`src/rtl/map_pkg.sv`:
```
// map_pkg: shared types and field layout for the map collision scanner.
//   - bit positions of the ground / fence / spike table words
//   - default table sizes
//   - scan FSM state encoding and the 11-bit coordinate type that holds
//     every sum and difference without wrapping
package map_pkg;

  localparam int GROUND_N_DEF = 16;
  localparam int FENCE_N_DEF  = 16;
  localparam int SPIKE_N_DEF  = 6;

  localparam int GND_W = 29;
  localparam int FEN_W = 29;
  localparam int SPK_W = 21;

  // ground word: {length, y_loc, x_start}
  localparam int GND_X_LSB   = 0;
  localparam int GND_X_MSB   = 9;
  localparam int GND_Y_LSB   = 10;
  localparam int GND_Y_MSB   = 18;
  localparam int GND_LEN_LSB = 19;
  localparam int GND_LEN_MSB = 28;

  // fence word: {length, x_loc, y_start}
  localparam int FEN_Y_LSB   = 0;
  localparam int FEN_Y_MSB   = 8;
  localparam int FEN_X_LSB   = 9;
  localparam int FEN_X_MSB   = 18;
  localparam int FEN_LEN_LSB = 19;
  localparam int FEN_LEN_MSB = 28;

  // spike word: {dir, y, x}
  localparam int SPK_X_LSB   = 0;
  localparam int SPK_X_MSB   = 9;
  localparam int SPK_Y_LSB   = 10;
  localparam int SPK_Y_MSB   = 18;
  localparam int SPK_DIR_LSB = 19;
  localparam int SPK_DIR_MSB = 20;

  localparam int COORD_W = 11;
  typedef logic [COORD_W-1:0] coord_t;

  typedef enum logic [2:0] {
    IDLE   = 3'd0,
    GROUND = 3'd1,
    FENCE  = 3'd2,
    HAZARD = 3'd3,
    DONE   = 3'd4
  } scan_state_t;

endpackage

```
`src/rtl/map_collision_scanner_if.sv`:
```
// map_collision_scanner_if: scan request / contact-result bundle between the
// ball-physics logic (master) and the map collision scanner (slave).
//   start            one-cycle scan request
//   BallX/BallY      ball centre, BallSize ball half-size
//   busy, done       scan in progress / one-cycle result-update pulse
//   on_ground, ground_y, hit_left_wall, hit_right_wall, hit_spike, at_exit
//                    contact flags, stable between done pulses
interface map_collision_scanner_if;
  logic       start;
  logic [9:0] BallX;
  logic [9:0] BallY;
  logic [9:0] BallSize;
  logic       busy;
  logic       done;
  logic       on_ground;
  logic [8:0] ground_y;
  logic       hit_left_wall;
  logic       hit_right_wall;
  logic       hit_spike;
  logic       at_exit;

  modport master (
    output start, BallX, BallY, BallSize,
    input  busy, done, on_ground, ground_y,
    input  hit_left_wall, hit_right_wall, hit_spike, at_exit
  );

  modport slave (
    input  start, BallX, BallY, BallSize,
    output busy, done, on_ground, ground_y,
    output hit_left_wall, hit_right_wall, hit_spike, at_exit
  );
endinterface

```
`src/rtl/map_range_cmp.sv`:
```
// map_range_cmp: combinational per-axis comparator.
//   near   = |a - b| <= r   (difference taken larger-minus-smaller, no wrap)
//   in_win = lo <= v <= hi
// All operands are 11-bit so callers can pass sums of 10-bit values intact.
module map_range_cmp
  import map_pkg::*;
(
  input  coord_t a,
  input  coord_t b,
  input  coord_t r,
  input  coord_t v,
  input  coord_t lo,
  input  coord_t hi,
  output logic   near,
  output logic   in_win
);

  coord_t diff;

  always_comb begin
    diff   = (a >= b) ? (a - b) : (b - a);
    near   = (diff <= r);
    in_win = (v >= lo) && (v <= hi);
  end

endmodule

```
`src/rtl/map_collision_scanner.sv`:
```
// map_collision_scanner: per-frame walk of the level tables against the ball.
// On start (IDLE only) the ball is latched, then one table entry is checked
// per clock: GROUND_N ground entries, FENCE_N fences, SPIKE_N spikes and the
// exit. Hits collect in accumulators; the full result set is published in one
// step so the physics side never sees a half-updated frame.
// Ports:
//   Clk, Reset_n   clock, async active-low reset
//   scan           request/result bundle (slave side)
//   info_ground    {length, y_loc, x_start} per platform
//   info_fence     {length, x_loc, y_start} per fence
//   info_spince    {dir, y, x} per spike (dir unused)
//   info_exit      [0]=x, [1]=y
module map_collision_scanner
  import map_pkg::*;
#(
  parameter int GROUND_N = GROUND_N_DEF,
  parameter int FENCE_N  = FENCE_N_DEF,
  parameter int SPIKE_N  = SPIKE_N_DEF,
  parameter int LAND_TOL = 4,
  parameter int SPIKE_R  = 8,
  parameter int EXIT_R   = 16
) (
  input  logic                          Clk,
  input  logic                          Reset_n,
  map_collision_scanner_if.slave        scan,
  input  logic [GROUND_N-1:0][GND_W-1:0] info_ground,
  input  logic [FENCE_N-1:0][FEN_W-1:0]  info_fence,
  input  logic [SPIKE_N-1:0][SPK_W-1:0]  info_spince,
  input  logic [1:0][9:0]                info_exit
);

  localparam int MAX_GF = (GROUND_N > FENCE_N) ? GROUND_N : FENCE_N;
  localparam int MAXN   = (MAX_GF > SPIKE_N + 1) ? MAX_GF : SPIKE_N + 1;
  localparam int IDX_W  = ($clog2(MAXN) < 1) ? 1 : $clog2(MAXN);
  typedef logic [IDX_W-1:0] idx_t;

  scan_state_t state_q, state_d;
  idx_t        idx_q, idx_d;
  coord_t      bx_q, bx_d, by_q, by_d, bs_q, bs_d;

  // accumulators for the scan in flight
  logic        found_q, found_d;
  logic [8:0]  best_y_q, best_y_d;
  logic        left_q, left_d, right_q, right_d;
  logic        spike_q, spike_d, exit_q, exit_d;

  // published results
  logic        og_q, og_d;
  logic [8:0]  gy_q, gy_d;
  logic        lw_q, lw_d, rw_q, rw_d, sp_q, sp_d, ex_q, ex_d;

  // live table entry at the current index
  logic [GND_W-1:0] g_ent;
  logic [FEN_W-1:0] f_ent;
  logic [SPK_W-1:0] s_ent;
  logic             is_exit;

  always_comb begin
    g_ent = '0;
    f_ent = '0;
    s_ent = '0;
    for (int i = 0; i < GROUND_N; i++)
      if (idx_q == idx_t'(i)) g_ent = info_ground[i];
    for (int i = 0; i < FENCE_N; i++)
      if (idx_q == idx_t'(i)) f_ent = info_fence[i];
    for (int i = 0; i < SPIKE_N; i++)
      if (idx_q == idx_t'(i)) s_ent = info_spince[i];
  end

  assign is_exit = (idx_q == idx_t'(SPIKE_N));

  logic [9:0] g_x, g_len, f_x, f_len, s_x;
  logic [8:0] g_y, f_y, s_y;
  logic       unused_dir;

  assign g_x   = g_ent[GND_X_MSB:GND_X_LSB];
  assign g_y   = g_ent[GND_Y_MSB:GND_Y_LSB];
  assign g_len = g_ent[GND_LEN_MSB:GND_LEN_LSB];
  assign f_y   = f_ent[FEN_Y_MSB:FEN_Y_LSB];
  assign f_x   = f_ent[FEN_X_MSB:FEN_X_LSB];
  assign f_len = f_ent[FEN_LEN_MSB:FEN_LEN_LSB];
  assign s_x   = s_ent[SPK_X_MSB:SPK_X_LSB];
  assign s_y   = s_ent[SPK_Y_MSB:SPK_Y_LSB];
  assign unused_dir = ^s_ent[SPK_DIR_MSB:SPK_DIR_LSB];

  // One comparator per axis, operands steered by the table being walked.
  coord_t x_a, x_b, x_r, x_v, x_lo, x_hi;
  coord_t y_a, y_b, y_r, y_v, y_lo, y_hi;
  logic   x_near, x_in, y_near, y_in;

  always_comb begin
    x_a = bx_q; x_b = '0; x_r = '0; x_v = '0; x_lo = '0; x_hi = '0;
    y_a = by_q; y_b = '0; y_r = '0; y_v = '0; y_lo = '0; y_hi = '0;
    case (state_q)
      GROUND: begin
        x_v  = bx_q;
        x_lo = coord_t'(g_x);
        x_hi = coord_t'(g_x) + coord_t'(g_len);
        y_v  = by_q + bs_q;
        y_lo = coord_t'(g_y);
        y_hi = coord_t'(g_y) + coord_t'(LAND_TOL);
      end
      FENCE: begin
        y_v  = by_q;
        y_lo = coord_t'(f_y);
        y_hi = coord_t'(f_y) + coord_t'(f_len);
        // side contact: fence within BallSize of the centre, side chosen
        // below; avoids forming BallX-BallSize when it would go negative
        x_b  = coord_t'(f_x);
        x_r  = bs_q;
      end
      HAZARD: begin
        if (is_exit) begin
          x_b = coord_t'(info_exit[0]);
          y_b = coord_t'(info_exit[1]);
          x_r = coord_t'(EXIT_R);
          y_r = coord_t'(EXIT_R);
        end else begin
          x_b = coord_t'(s_x);
          y_b = coord_t'(s_y);
          x_r = bs_q + coord_t'(SPIKE_R);
          y_r = bs_q + coord_t'(SPIKE_R);
        end
      end
      default: ;
    endcase
  end

  map_range_cmp u_cmp_x (
    .a(x_a), .b(x_b), .r(x_r), .v(x_v), .lo(x_lo), .hi(x_hi),
    .near(x_near), .in_win(x_in)
  );

  map_range_cmp u_cmp_y (
    .a(y_a), .b(y_b), .r(y_r), .v(y_v), .lo(y_lo), .hi(y_hi),
    .near(y_near), .in_win(y_in)
  );

  always_comb begin
    state_d  = state_q;
    idx_d    = idx_q;
    bx_d     = bx_q;
    by_d     = by_q;
    bs_d     = bs_q;
    found_d  = found_q;
    best_y_d = best_y_q;
    left_d   = left_q;
    right_d  = right_q;
    spike_d  = spike_q;
    exit_d   = exit_q;
    og_d     = og_q;
    gy_d     = gy_q;
    lw_d     = lw_q;
    rw_d     = rw_q;
    sp_d     = sp_q;
    ex_d     = ex_q;

    case (state_q)
      IDLE: begin
        if (scan.start) begin
          state_d  = GROUND;
          idx_d    = '0;
          bx_d     = coord_t'(scan.BallX);
          by_d     = coord_t'(scan.BallY);
          bs_d     = coord_t'(scan.BallSize);
          found_d  = 1'b0;
          best_y_d = '0;
          left_d   = 1'b0;
          right_d  = 1'b0;
          spike_d  = 1'b0;
          exit_d   = 1'b0;
        end
      end

      GROUND: begin
        // strict < keeps the earliest platform among equal heights
        if ((g_len != '0) && x_in && y_in && (!found_q || (g_y < best_y_q))) begin
          found_d  = 1'b1;
          best_y_d = g_y;
        end
        if (idx_q == idx_t'(GROUND_N - 1)) begin
          state_d = FENCE;
          idx_d   = '0;
        end else begin
          idx_d = idx_q + idx_t'(1);
        end
      end

      FENCE: begin
        if ((f_len != '0) && y_in && x_near) begin
          if (coord_t'(f_x) <= bx_q) left_d  = 1'b1;
          else                       right_d = 1'b1;
        end
        if (idx_q == idx_t'(FENCE_N - 1)) begin
          state_d = HAZARD;
          idx_d   = '0;
        end else begin
          idx_d = idx_q + idx_t'(1);
        end
      end

      HAZARD: begin
        if (x_near && y_near) begin
          if (is_exit) exit_d  = 1'b1;
          else         spike_d = 1'b1;
        end
        if (is_exit) begin
          // publish including this cycle's exit result so outputs and done
          // appear together in the DONE cycle
          state_d = DONE;
          idx_d   = '0;
          og_d    = found_d;
          gy_d    = best_y_d;
          lw_d    = left_d;
          rw_d    = right_d;
          sp_d    = spike_d;
          ex_d    = exit_d;
        end else begin
          idx_d = idx_q + idx_t'(1);
        end
      end

      DONE:    state_d = IDLE;
      default: state_d = IDLE;
    endcase
  end

  always_ff @(posedge Clk or negedge Reset_n) begin
    if (!Reset_n) begin
      state_q  <= IDLE;
      idx_q    <= '0;
      bx_q     <= '0;
      by_q     <= '0;
      bs_q     <= '0;
      found_q  <= 1'b0;
      best_y_q <= '0;
      left_q   <= 1'b0;
      right_q  <= 1'b0;
      spike_q  <= 1'b0;
      exit_q   <= 1'b0;
      og_q     <= 1'b0;
      gy_q     <= '0;
      lw_q     <= 1'b0;
      rw_q     <= 1'b0;
      sp_q     <= 1'b0;
      ex_q     <= 1'b0;
    end else begin
      state_q  <= state_d;
      idx_q    <= idx_d;
      bx_q     <= bx_d;
      by_q     <= by_d;
      bs_q     <= bs_d;
      found_q  <= found_d;
      best_y_q <= best_y_d;
      left_q   <= left_d;
      right_q  <= right_d;
      spike_q  <= spike_d;
      exit_q   <= exit_d;
      og_q     <= og_d;
      gy_q     <= gy_d;
      lw_q     <= lw_d;
      rw_q     <= rw_d;
      sp_q     <= sp_d;
      ex_q     <= ex_d;
    end
  end

  assign scan.busy           = (state_q == GROUND) || (state_q == FENCE) || (state_q == HAZARD);
  assign scan.done           = (state_q == DONE);
  assign scan.on_ground      = og_q;
  assign scan.ground_y       = gy_q;
  assign scan.hit_left_wall  = lw_q;
  assign scan.hit_right_wall = rw_q;
  assign scan.hit_spike      = sp_q;
  assign scan.at_exit        = ex_q;

endmodule

```
`src/flat_wrapper.sv`:
```
// flat-port wrapper written by rule: the top's interface ports become plain ports
module map_collision_scanner_flat import map_pkg::*;
#(
  parameter int GROUND_N = GROUND_N_DEF,
  parameter int FENCE_N  = FENCE_N_DEF,
  parameter int SPIKE_N  = SPIKE_N_DEF,
  parameter int LAND_TOL = 4,
  parameter int SPIKE_R  = 8,
  parameter int EXIT_R   = 16
)
  (Clk, Reset_n, info_ground, info_fence, info_spince, info_exit, scan_start, scan_BallX, scan_BallY, scan_BallSize, scan_busy, scan_done, scan_on_ground, scan_ground_y, scan_hit_left_wall, scan_hit_right_wall, scan_hit_spike, scan_at_exit);
  map_collision_scanner_if scan_i ();
  input  logic Clk;
  input  logic Reset_n;
  input  logic [GROUND_N-1:0][GND_W-1:0] info_ground;
  input  logic [FENCE_N-1:0][FEN_W-1:0] info_fence;
  input  logic [SPIKE_N-1:0][SPK_W-1:0] info_spince;
  input  logic [1:0][9:0] info_exit;
  input wire logic [$bits(scan_i.start)-1:0] scan_start;
  input wire logic [$bits(scan_i.BallX)-1:0] scan_BallX;
  input wire logic [$bits(scan_i.BallY)-1:0] scan_BallY;
  input wire logic [$bits(scan_i.BallSize)-1:0] scan_BallSize;
  output wire logic [$bits(scan_i.busy)-1:0] scan_busy;
  output wire logic [$bits(scan_i.done)-1:0] scan_done;
  output wire logic [$bits(scan_i.on_ground)-1:0] scan_on_ground;
  output wire logic [$bits(scan_i.ground_y)-1:0] scan_ground_y;
  output wire logic [$bits(scan_i.hit_left_wall)-1:0] scan_hit_left_wall;
  output wire logic [$bits(scan_i.hit_right_wall)-1:0] scan_hit_right_wall;
  output wire logic [$bits(scan_i.hit_spike)-1:0] scan_hit_spike;
  output wire logic [$bits(scan_i.at_exit)-1:0] scan_at_exit;
  assign scan_i.start = scan_start;
  assign scan_i.BallX = scan_BallX;
  assign scan_i.BallY = scan_BallY;
  assign scan_i.BallSize = scan_BallSize;
  assign scan_busy = scan_i.busy;
  assign scan_done = scan_i.done;
  assign scan_on_ground = scan_i.on_ground;
  assign scan_ground_y = scan_i.ground_y;
  assign scan_hit_left_wall = scan_i.hit_left_wall;
  assign scan_hit_right_wall = scan_i.hit_right_wall;
  assign scan_hit_spike = scan_i.hit_spike;
  assign scan_at_exit = scan_i.at_exit;
  map_collision_scanner #(.GROUND_N(GROUND_N), .FENCE_N(FENCE_N), .SPIKE_N(SPIKE_N), .LAND_TOL(LAND_TOL), .SPIKE_R(SPIKE_R), .EXIT_R(EXIT_R)) u_core (.Clk(Clk), .Reset_n(Reset_n), .scan(scan_i), .info_ground(info_ground), .info_fence(info_fence), .info_spince(info_spince), .info_exit(info_exit));
endmodule
```
`config.mk`:
```
export PLATFORM = asap7
export DESIGN_NAME = map_collision_scanner_flat
export DESIGN_NICKNAME = d
export VERILOG_FILES = /design/src/rtl/map_pkg.sv /design/src/rtl/map_collision_scanner_if.sv /design/src/rtl/map_range_cmp.sv /design/src/rtl/map_collision_scanner.sv /design/src/flat_wrapper.sv
export SDC_FILE = /design/constraint.sdc
export NUM_CORES = 1
export LEC_CHECK = 0
export BUFFER_PORTS_ARGS = -buffer_cell BUFx2_ASAP7_75t_R
export CAP_MARGIN = 10
export CORE_AREA = 1.2 1.2 37.5 37.7
export CORNER = BC
export CTS_BUF_LIST = BUFx16f_ASAP7_75t_R
export DETAILED_ROUTE_END_ITERATION = 7
export DIE_AREA = 0 0 38.7 38.9
export PLACE_DENSITY = 0.56
export SYNTH_ARGS = -nofsm -noshare
export SYNTH_HDL_FRONTEND = slang
export SYNTH_SLANG_ARGS = --single-unit
```
`constraint.sdc`:
```
# times in ps, capacitances in fF
create_clock -name Clk -period 717 [get_ports Clk]
set_input_delay 0 -clock Clk [delete_from_list [all_inputs] [get_ports Clk]]
set_output_delay 0 -clock Clk [all_outputs]
set_load 0.5 [all_outputs]
```
Yosys cells after proc, flatten, opt, wreduce, memory -nomap -nowiden

Cells that the tools add are included.
W data, S select, Z words.

Memory bits (read-only): 0
Bits in writable memories: 0
Output and inout port bits: 16
Latch bits: 0
Register bits: 65
Memories: 0

Equality and inequality tests: 27
Bitwise logic cells: 0
$mul: 0
Add/subtract/negate cells: 10
Shifts and indexed selects: 0
Reduce and logical (&&, ||, !) cells: 29
Muxes and demuxes: 80
Div/mod/pow operators: 0
$lt $le $gt $ge: 10

Operators by type and width:

| operator                | number |
|---|---|
| $mux W29                | 32 |
| $mux W19                | 6 |
| $pmux W11 S2            | 4 |
| $mux W11                | 6 |
| $le A11 B11 Y1          | 4 |
| $mux W10                | 4 |
| $pmux W9 S2             | 2 |
| $eq A4 B4 Y1 const B    | 8 |
| $add A10 B10 Y11        | 2 |
| $ge A10 B11 Y1          | 2 |
| $ge A11 B11 Y1          | 2 |
| $sub A10 B11 Y11        | 2 |
| $sub A11 B10 Y11        | 2 |
| $reduce_bool A10 Y1     | 2 |
| $mux W9                 | 2 |
| $eq A4 B3 Y1 const B    | 4 |
| $mux W3                 | 4 |
| $mux W4                 | 3 |
| $ne A2 B1 Y1 const B    | 6 |
| $pmux W3 S4             | 1 |
| $pmux W4 S3             | 1 |
| $reduce_and A4 Y1       | 3 |
| $add A10 B4 Y11 const B | 1 |
| $add A9 B10 Y11         | 1 |
| 22 further kinds        | 52 |

Depth between registers and ports, before layout

Gate-level depths: netlist of the first run.

Depth in word-level cells: 26
Mapped depth: 30
Mapped depth without buffers: 24

Cells and area by module

From an unflattened synthesis of the first run, not the netlist that was laid out.

Cell total of the unflattened synthesis: 2,299
Area, all modules: 259.057 µm²

Modules (own cells, without submodules):

| module                          | instances | cells an instance | seq. area each (µm²) | area an instance (µm²) |
|---|---|---|---|---|
| map_collision_scanner           | 1         | 1,762             | 24.640               | 201.058 |
| map_range_cmp at u_core.u_cmp_x | 1         | 281               | 0.000                | 29.408 |
| map_range_cmp at u_core.u_cmp_y | 1         | 256               | 0.000                | 28.591 |

Worst setup path before layout of the first run

OpenSTA, ideal clock, no wires.

Path kind: reg2reg
Start point: reg u_core.idx_q[3]
End point: reg u_core.best_y_q[2]
Stages on the path, launching flop included: 30
Buffers on the path: 5
Slack: 76.0 ps
Data arrival time: 635.5 ps
Period minus slack after synthesis: 641.0 ps
Path through: DFFASRHQNx1 BUFx6f AND2x4 AND3x1 BUFx2 BUFx2 BUFx2 AO32x1 AO221x1 OR3x1 OA21x2 AO221x1 OR3x1 FAx1 INVx1 FAx1 INVx1 XNOR2x2 XNOR2x2 AO22x1 XOR2x2 OR5x1 OR5x1 OA221x2 AOI221x1 OA22x2 OA211x2 BUFx4f NOR3x1 AO21x1

Word-level cells in the longest chain between the ends: 26
Elaborated cells between the ends (all ways): 71

Ends and longest elaborated chain:

| element                          | RTL line                                                 | RTL |
|---|---|---|
| start: declaration               | map_collision_scanner.sv:38                              | `idx_t idx_q, idx_d;` |
| start signal: assignment         | map_collision_scanner.sv:249                             | `idx_q <= idx_d;` |
| $logic_not A4 Y1                 | map_collision_scanner.sv:63, map_collision_scanner.sv:65 |  |
| $mux W29 (16 in a row)           | map_collision_scanner.sv:63                              | `if (idx_q == idx_t'(i)) g_ent = info_ground[i];` |
| $add A10 B10 Y11                 | map_collision_scanner.sv:98                              | `x_hi = coord_t'(g_x) + coord_t'(g_len);` |
| $mux W11                         | map_collision_scanner.sv:94                              | `case (state_q)` |
| $le A11 B11 Y1                   | map_range_cmp.sv:23                                      | `in_win = (v >= lo) && (v <= hi);` |
| $logic_and A1 B1 Y1              | map_range_cmp.sv:23                                      |  |
| $logic_and A1 B1 Y1 (3 in a row) | map_collision_scanner.sv:177                             | `if ((g_len != '0) && x_in && y_in && (!found_q \|\| (g_y < best_y_q))) begin` |
| $ne A2 B1 Y1 (no line)           | -                                                        |  |
| $reduce_and A3 Y1 (no line)      | -                                                        |  |
| end signal: assignment           | map_collision_scanner.sv:254                             | `best_y_q <= best_y_d;` |
| end: declaration                 | map_collision_scanner.sv:43                              | `logic [8:0] best_y_q, best_y_d;` |

Parallel ways exist; a longest one is shown, timed or not. The select of a mux whose other input is x is not followed.
A chain may end at the register's enable or synchronous reset.

Final worst setup path of the first run

Start point: reg u_core.idx_q[3]
End point: reg u_core.right_q

Word-level cells in the longest chain between the ends: 25
Elaborated cells between the ends (all ways): 77

Ends and longest elaborated chain:

| element                                                  | RTL line                                                                              | RTL |
|---|---|---|
| $logic_not A4 Y1                                         | map_collision_scanner.sv:63, map_collision_scanner.sv:65, map_collision_scanner.sv:67 |  |
| $mux W29, on equally long branches (16 in a row)         | map_collision_scanner.sv:65, map_collision_scanner.sv:63                              |  |
| $add A9 B10 Y11 / $add A9 B3 Y10 (equally long branches) | map_collision_scanner.sv:106, map_collision_scanner.sv:101                            |  |
| $pmux W11 S2                                             | map_collision_scanner.sv:94                                                           |  |
| $le A11 B11 Y1                                           | map_range_cmp.sv:23                                                                   |  |
| $logic_and A1 B1 Y1                                      | map_range_cmp.sv:23                                                                   |  |
| $logic_and A1 B1 Y1 (2 in a row)                         | map_collision_scanner.sv:190                                                          | `if ((f_len != '0) && y_in && x_near) begin` |
| $ne A2 B1 Y1 (no line)                                   | -                                                                                     |  |
| $reduce_and A4 Y1 (no line) (*)                          | -                                                                                     |  |
| end signal: assignment                                   | map_collision_scanner.sv:256                                                          | `right_q <= right_d;` |
| end: declaration                                         | map_collision_scanner.sv:44                                                           | `logic left_q, left_d, right_q, right_d;` |

Every way passes the cells marked *; elsewhere a longest branch is shown, timed or not.

==> flow_summary.ini, run 1 <==
[route]
wl_per_cell_um = 5.86
vias = 38000
wirelength_um = 23200
via_per_inst = 9.57
drc_errors = 0
dr.pass1.iters = 6
ant_nets = 0
drt_iter0_drc = 1012

[critical_path]
slowest_delay_ps = 69
end_kind = register
slowest_stage = DFFASRHQNx1
reg2reg_from = u_core.idx_q[3]
start_kind = register
cp_max_fo = 40
reg2reg_depth = 20
crit_family = compound AO/OA/AOI/OAI gates
cp_data_arrival_time_ps = 744
path_cells = BUFx3 -> INVx2 -> BUFx6f -> NAND2x1 -> BUFx3 -> AO21x1 -> AND3x1 -> AO221x2 -> OA21x2 -> AO221x1 -> AO21x1 -> AOI211x1 -> OA22x2 -> AO21x2 -> XNOR2x1 -> AND5x2 -> AND5x1 -> AOI221x1 -> OA221x2 -> OA21x2
critPathKind = register to register
cp.required_ps = 751
path_buf_inv = 4
r2r_slack_ps = 7
r2r_end = u_core.right_q

[clock_network]
cts_buffers = 9
cts.sinks = 65
cts_max_level = 3
cts-root-buf = BUFx16f
clk-insertion-delay-late_ps = 41
cts_tree = built
clockBufferDepth = 2
clk_pin_slew_ps = 11

[yosys]
synthAdderAreaFrac = 0.0280
synth.top_cells.by_count = AO21x1, AND2x2, BUFx2
ys.flop_type = DFFASRHQNx1
synth_warnings = 1
syn_area_per_cell_um2 = 0.113
synth_comb_area_leader = compound AO/OA/AOI/OAI gates
syn_area_um2 = 286
synth-compound-area-share = 0.460
synthArstFlopShare = 1.00
yosys.cell_types.count = 60
synthDominantCellAreaShare = 0.0861
yosys.area.top_type = DFFASRHQNx1
syn_inst = 2523
yosysSeqAreaShare = 0.0861
synth_most_common_cell = AO21x1
synth-seq-cells = 65
synthTopCellsByArea = DFFASRHQNx1, AO21x1, AO32x1
synthXorXnorAreaFrac = 0.0439
synthSimpleGateAreaFrac = 0.295

[timing]
setup_tns_ps = 0
setup_viol = 0
rsz0062_at_grt = no
maxSlewViolCount = 0
relSlewSlack = 0.316
final.min_clock_period_ps = 710
clock_skew_ps = 5.30
worst_pin_slew_ps = 219
hold_viol = 0
max_freq_ghz = 1.41
setup_slack_ps = 6.80
period_share = 0.991

[outcome]
status = completed

[hold_path]
whs_endpoint = u_core.by_q[1]
hp-class = primary input to register
hold_start = scan_BallY[1]
min_path_cells = 5

[grt]
grt_pass1_vias = 32500
grt_max_degree = 66
grt_usage = 0.175
gr-total-overflow = 0
grt_first_pass_wirelength_um = 28800

[layout]
nets = 4741
drive_gt1_frac = 0.574
post-route-util = 0.287
area.growth.synth_to_final_pct = 31.7
fill_cells = 6566
n_antenna_cell = 0
final_cell_area_um2 = 377

[die]
die_area_um2 = 1510
pin_count = 1123
fp.dieW_um = 38.7
start_util = 0.218
die_h_um = 38.9
coreArea_um2 = 1310
rows = 134

[placement]
dpl_worst_slack_ps = 32.4
dp_hpwl_um = 20000
placedInstanceArea_um2 = 368
port_buffers = 1110
place_congestion = 0.675

[run]
cap_viol_max_count = 0
[through the flow]
stage / std cells / hold slack (ps)
floorplan: 2587 / -16.9
global placement: 3868 / 15.6
detailed placement: 3868 / 16.1
CTS: 3965 / 0.0738
global route: 3965 / 8.69
finish: 3965 / 9.77
[how the worst max path moves through the flow]
stage,from,to,cells past startpoint
3_3_place_gp,u_core.idx_q[3],u_core.best_y_q[6],25
2_1_floorplan,u_core.idx_q[3],u_core.best_y_q[2],29
5_1_grt,u_core.idx_q[3],u_core.best_y_q[1],25
4_1_cts,u_core.idx_q[3],u_core.right_q,18
6_report,u_core.idx_q[3],u_core.right_q,20
3_5_place_dp,u_core.idx_q[3],u_core.right_q,18
[final cells by class]
class / count / area, um2 / area share
clock buffers: 9 / 2.89 / 0.00766
clock inverters: 6 / 0.365 / 0.000967
inverters: 88 / 3.97 / 0.0105
multi-input cells: 2113 / 236 / 0.628
flip-flops and latches: 65 / 24.6 / 0.0654
well taps: 336 / 9.80 / 0.0260
tie cells: 65 / 2.84 / 0.00755
repair buffers: 1283 / 95.8 / 0.254
[worst min-delay path: stages]
cell and delay (ps):
BUFx2 11, BUFx2 12, BUFx2 12, AND3x1 12
AO21x1 13
[cells in the final DEF, fill, tap and decap left out, drive strengths merged, types with 62 or more instances in the layout]
master and n:
AO21 278, AND2 209, DFFASRHQN 65, OR2 73
OR3 117, NAND2 77, AND3 161, TIEHI 65
OA21 174, AND4 62, AO221 95, AO32 179
OR4 69, BUF 1292, INV 94, AO22 69
[state kept, by name, summed over array words and instances (netlist names)]
name	flops
u_core.bs_q	10
u_core.bx_q	10
u_core.by_q	10
u_core.best_y_q	9
u_core.scan.ground_y	9
u_core.idx_q	4
u_core.state_q	3
u_core.exit_q	1
u_core.found_q	1
u_core.left_q	1
u_core.right_q	1
u_core.scan.at_exit	1
u_core.scan.hit_left_wall	1
u_core.scan.hit_right_wall	1
u_core.scan.hit_spike	1
u_core.scan.on_ground	1
u_core.spike_q	1
[metal layers]
metal / wire length (um) / share of wire / vias to the layer above / track usage
M3: 8800 / 0.38 / 4543 / 0.284
M4: 4690 / 0.20 / 1094 / 0.152
M1: - / - / 12200 / -
M2: 7020 / 0.30 / 20100 / 0.327
M5: 2580 / 0.11 / 42 / 0.111
M7: 57 / 0.0025 / - / 0.00366
M6: 69 / 0.0030 / 16 / 0.00444
[logic make-up (layout without fill, tap and decap cells)]
family | Yosys count | count (layout)
XOR/XNOR | 78 | 78
other | 1 | 65
flip-flops | 65 | 65
AND/OR/NAND/NOR | 894 | 894
buffers and inverters | 344 | 1386
adder cells (fa/ha/maj) | 56 | 56
AO/OA/AOI/OAI | 1085 | 1085
[repair_timing]
item,in CTS,in global routing
endpoints found under the setup margin,0,3
endpoints found under the hold margin,32,0
setup buffers,0,0
gates resized for setup,0,0
hold buffers,82,0
Power of run 1 is left out: the tool's default activity adds up to more than one toggle a clock period on the data nets, which glitch-free logic cannot reach.
==> run 2: changes to the inputs <==
--- a/config.mk
+++ b/config.mk
@@ -13,6 +13,7 @@
 export DETAILED_ROUTE_END_ITERATION = 7
 export DIE_AREA = 0 0 38.7 38.9
 export PLACE_DENSITY = 0.56
+export RECOVER_POWER = 50
 export SYNTH_ARGS = -nofsm -noshare
 export SYNTH_HDL_FRONTEND = slang
 export SYNTH_SLANG_ARGS = --single-unit
==> run 2 against run 1 <==
Effect of this change:
- cell count unchanged
- wire length unchanged
- fmax unchanged
- die area unchanged
- global-route usage unchanged
- critical endpoint unchanged
==> flow_summary.ini, run 2 (synthesis results as in run 1) <==
[outcome]
status = completed

[placement]
dp_hpwl_um = 20000
port_buffers = 1110
placedInstanceArea_um2 = 368
place_congestion = 0.675

[die]
coreArea_um2 = 1310
die_h_um = 38.9
rows = 134
pin_count = 1123
die_area_um2 = 1510
fp.dieW_um = 38.7
start_util = 0.218

[route]
ant_nets = 0
wl_per_cell_um = 5.86
highest_layer = M7
via_per_inst = 9.57
wl_m4_um = 4690
drt_iter0_drc = 1012
wirelength_um = 23200
dr.pass1.iters = 6
vias = 38000
dr_wl_m3_um = 8800
drc_errors = 0
m2_length_um = 7020

[critical_path]
path_cells = BUFx3 -> INVx2 -> BUFx6f -> NAND2x1 -> BUFx3 -> AO21x1 -> AND3x1 -> AO221x2 -> OA21x2 -> AO221x1 -> AO21x1 -> AOI211x1 -> OA22x2 -> AO21x2 -> XNOR2x1 -> AND5x2 -> AND5x1 -> AOI221x1 -> OA221x2 -> OA21x2
cp_max_fo = 40
reg2reg_from = u_core.idx_q[3]
slowest_stage = DFFASRHQNx1
reg2reg_depth = 20
cp.required_ps = 751
path_buf_inv = 4
r2r_end = u_core.right_q
start_kind = register
crit_family = compound AO/OA/AOI/OAI gates
r2r_slack_ps = 7
critPathKind = register to register
end_kind = register
cp_data_arrival_time_ps = 744
slowest_delay_ps = 69

[hold_path]
min_path_cells = 5
hold_start = scan_BallY[1]
hp-class = primary input to register
whs_endpoint = u_core.by_q[1]

[timing]
setup_viol = 0
max_freq_ghz = 1.41
final.min_clock_period_ps = 710
period_share = 0.991
worst_pin_slew_ps = 282
clock_skew_ps = 5.30
maxSlewViolCount = 0
rsz0062_at_grt = no
holdWs_ps = 9.77
hold_viol = 0
setup_tns_ps = 0
relSlewSlack = 0.119

[clock_network]
cts_max_level = 3
cts_buffers = 9
cts-root-buf = BUFx16f
clk_pin_slew_ps = 11
cts.sinks = 65
clockBufferDepth = 2
clk-insertion-delay-late_ps = 41
cts_tree = built

[layout]
reg_top3 = u_core.bs_q x10, u_core.bx_q x10, u_core.by_q x10
area.growth.synth_to_final_pct = 31.7
drive_gt1_frac = 0.574
final_cell_area_um2 = 377
final_cell_mix = BUFx2, AO21x1, AND2x2
nets = 4741
n_antenna_cell = 0
mostFrequentLayoutCell = BUFx2

[grt]
grt_max_degree = 66
grt_usage = 0.175
grt_pass1_vias = 32500
gr-total-overflow = 0
grt_first_pass_wirelength_um = 28800

[run]
cap_viol_max_count = 0
==> run 2: changes by cell type in the layout (fill, tap and decap cells not counted) <==
cell   delta
BUFx2     +1
BUFx3     -1
==> run 2: per-layer routing <==
metal,up-vias,global-route usage
M5,42,0.111
M6,16,0.00444
M7,-,0.00366
M3,4543,0.284
M2,20100,0.327
M4,1094,0.152
M1,12200,-
==> run 2: worst max path at each step <==
stage                    startpoint                 end  slack (ps)  depth (start not counted)
floorplan           u_core.idx_q[3]  u_core.best_y_q[2]          76                         29
global placement    u_core.idx_q[3]  u_core.best_y_q[6]          39                         25
detailed placement  u_core.idx_q[3]      u_core.right_q          32                         18
CTS                 u_core.idx_q[3]      u_core.right_q          33                         18
global route        u_core.idx_q[3]  u_core.best_y_q[1]           1                         25
finish              u_core.idx_q[3]      u_core.right_q           7                         20
==> run 2: worst reg2reg max path: stages (launching register included) <==
cell and delay [ps]:
DFFASRHQNx1 69, BUFx3 33, INVx2 34, BUFx6f 28, NAND2x1 76, BUFx3 29
AO21x1 15, AND3x1 22, AO221x2 30, OA21x2 21, AO221x1 41, AO21x1 39
AOI211x1 61, OA22x2 38, AO21x2 22, XNOR2x1 11, AND5x2 30, AND5x1 29
AOI221x1 25, OA221x2 36, OA21x2 17
==> run 2: what timing repair did <==
action	4_1_cts	5_1_grt
setup buffers	0	0
endpoints found under the hold margin	32	0
hold buffers	82	0
gates resized for setup	0	0
endpoints found under the setup margin	0	3
==> run 2: final cells by class <==
type | count | area, um2
Clock buffer | 9 | 2.89
Tie cell | 65 | 2.84
Sequential cell | 65 | 24.6
Fill cell | 6567 | 934
Clock inverter | 6 | 0.365
Timing Repair Buffer | 1283 | 95.8
Inverter | 88 | 3.97
Multi-Input combinational cell | 2113 | 236
Tap cell | 336 | 9.80
==> run 2: per-stage QoR <==
stage,std cells,worst slack (ps),util
after detailed placement,3868,32.4,0.280
after floorplan,2587,76.0,-
after CTS,3965,32.9,0.287
final,3965,6.80,0.287
after global placement,3868,39.0,0.280
after global routing,3965,1.19,0.287
Power of run 2 is left out for the same reason.
==> run 3: changes to the inputs <==
==> constraint.sdc (replaced) <==
# times in ps, capacitances in fF
create_clock -name Clk -period 675 [get_ports Clk]
set_input_delay 0 -clock Clk [delete_from_list [all_inputs] [get_ports Clk]]
set_output_delay 0 -clock Clk [all_outputs]
set_load 0.5 [all_outputs]
==> run 3 against run 2 <==
Effect of this change:
- setup slack improved by 12 ps
- clock-buffer cell count unchanged
- cell count grew 0.43%
- non-clock buffer count grew 16
- fmax is 8.2% higher
- critical path type unchanged
- critical endpoint is now u_core.best_y_q[3]
==> flow_summary.ini, run 3 (synthesis results as in run 1) <==
[outcome]
status = completed

[timing]
maxSlewViolCount = 0
relSlewSlack = 0.132
period_share = 0.972
setup_tns_ps = 0
clock_skew_ps = 3.76
worst_pin_slew_ps = 278
final.min_clock_period_ps = 656
hold_viol = 0
setup_slack_ps = 18.7
max_freq_ghz = 1.52
rsz0062_at_grt = no
setup_viol = 0

[layout]
mostFrequentLayoutCell = BUFx2
n_antenna_cell = 0
drive_gt1_frac = 0.576
final_cell_mix = BUFx2, AO21x1, AND2x2
area.growth.synth_to_final_pct = 32.4
multi_input_area_um2 = 236
seq_area_um2 = 24.6
fill_cells = 6638
nets = 4757
reg_top3 = u_core.bs_q x10, u_core.bx_q x10, u_core.by_q x10

[critical_path]
start_kind = register
r2r_slack_ps = 19
cp.required_ps = 709
reg2reg_from = u_core.idx_q[1]
critPathKind = register to register
r2r_end = u_core.best_y_q[3]
reg2reg_depth = 24
cp_data_arrival_time_ps = 690
end_kind = register
cp_max_fo = 35

[run]
cap_viol_max_count = 0

[placement]
place_congestion = 0.691
dp_hpwl_um = 20200
dpl_worst_slack_ps = 18.8
port_buffers = 1110

[grt]
grt_usage = 0.176
gr-total-overflow = 0
grt_first_pass_wirelength_um = 29000
grt_pass1_vias = 32100
grt_max_degree = 66

[route]
wl_per_cell_um = 5.88
wirelength_um = 23400
drc_errors = 0
via_per_inst = 9.65
dr.pass1.iters = 5
ant_nets = 0
wl_m4_um = 4680
vias = 38400
dr_wl_m3_um = 9090
drt_iter0_drc = 1278
m2_length_um = 7160

[clock_network]
clk_pin_slew_ps = 11
cts_tree = built
cts_buffers = 9
cts_max_level = 3
cts-root-buf = BUFx16f
cts.sinks = 65
clk-insertion-delay-late_ps = 41
clockBufferDepth = 2

[die]
pin_count = 1123
fp.dieW_um = 38.7
die_h_um = 38.9
coreArea_um2 = 1310
die_area_um2 = 1510
start_util = 0.218
rows = 134

[hold_path]
hp-class = primary input to register
whs_endpoint = u_core.by_q[7]
min_path_cells = 3
hold_start = scan_start

[pwr]
pwr_density_cell_nw_per_um2 = 18900
vdd_drop_max_mv = 5.39
p_leak_uw = 0.252
-- run 3: cell types whose count changed in the layout (fill, tap and decap cells not counted) --
cell	previous run	this run
BUFx2	1193	1191
AND4x2	1	2
INVx3	1	4
BUFx6f	16	26
BUFx3	74	82
INVx2	7	5
AND4x1	61	60
-- run 3: worst max path at each step --
stage / from / slack (ps) / endpoint
6_report: u_core.idx_q[1] / 19 / u_core.best_y_q[3]
5_1_grt: u_core.idx_q[1] / 12 / u_core.best_y_q[3]
4_1_cts: u_core.idx_q[3] / 14 / u_core.best_y_q[7]
3_5_place_dp: u_core.idx_q[3] / 19 / u_core.best_y_q[3]
3_3_place_gp: u_core.idx_q[3] / 20 / u_core.best_y_q[4]
2_1_floorplan: u_core.idx_q[3] / 34 / u_core.best_y_q[2]
-- run 3: stage by stage --
stage                     hold slack (ps)  cell area [um2]  instances  total power, uW  utilization
final                                8.22              379       3982             7170        0.289
after global routing                 6.14              379       3982             7300        0.289
after CTS                           0.408              378       3978             7030        0.289
after detailed placement             15.5              369       3882             6790        0.282
after global placement               15.4              369       3882             6770        0.282
after floorplan                     -16.9              289       2587             5700            -
-- run 3: worst max-delay path: stages (launching register included) --
cell and delay [ps]:
DFFASRHQNx1 64, BUFx6f 30, AND4x1 28, BUFx6f 19, AO222x2 37, OR2x2 16, OA21x2 17, OA21x2 23
AND2x2 21, FAx1 22, INVx1 15, FAx1 18, INVx1 13, XNOR2x2 23, XNOR2x2 24, AO22x1 22
XOR2x2 21, OR5x1 33, OR5x1 35, OA221x2 25, AOI221x1 11, OA22x2 20, OA211x2 38, NOR3x1 19
AO21x1 20
-- run 3: final cells by class --
type	count	share of cell area
clock inverter	7	0.00123
sequential	65	0.0650
tap	336	0.0259
timing repair buffer	1299	0.258
multi-input combinational	2113	0.624
tie	65	0.00750
clock buffer	9	0.00762
inverter	88	0.0105
-- run 3: per-layer routing --
layer,global-route usage,vias to the layer above
M1,-,12200
M2,0.337,20400
M3,0.294,4686
M4,0.146,1054
M5,0.102,46
M6,0.00378,6
M7,0,-
-- run 3: power by group --
group	total (uW)	leakage, uW	internal [uW]	switching [uW]
clock network	202	0.00323	125	77.5
logic	6590	0.241	3160	3420
registers	381	0.00729	230	151
total	7170	0.252	3520	3650
-- run 3: what timing repair did --
item,CTS,global route
endpoints found under the setup margin,0,9
endpoints found under the hold margin,31,0
gates resized for setup,0,1
hold buffers,80,0
setup buffers,0,4
Note: power is estimated with default switching activity, not from simulation.
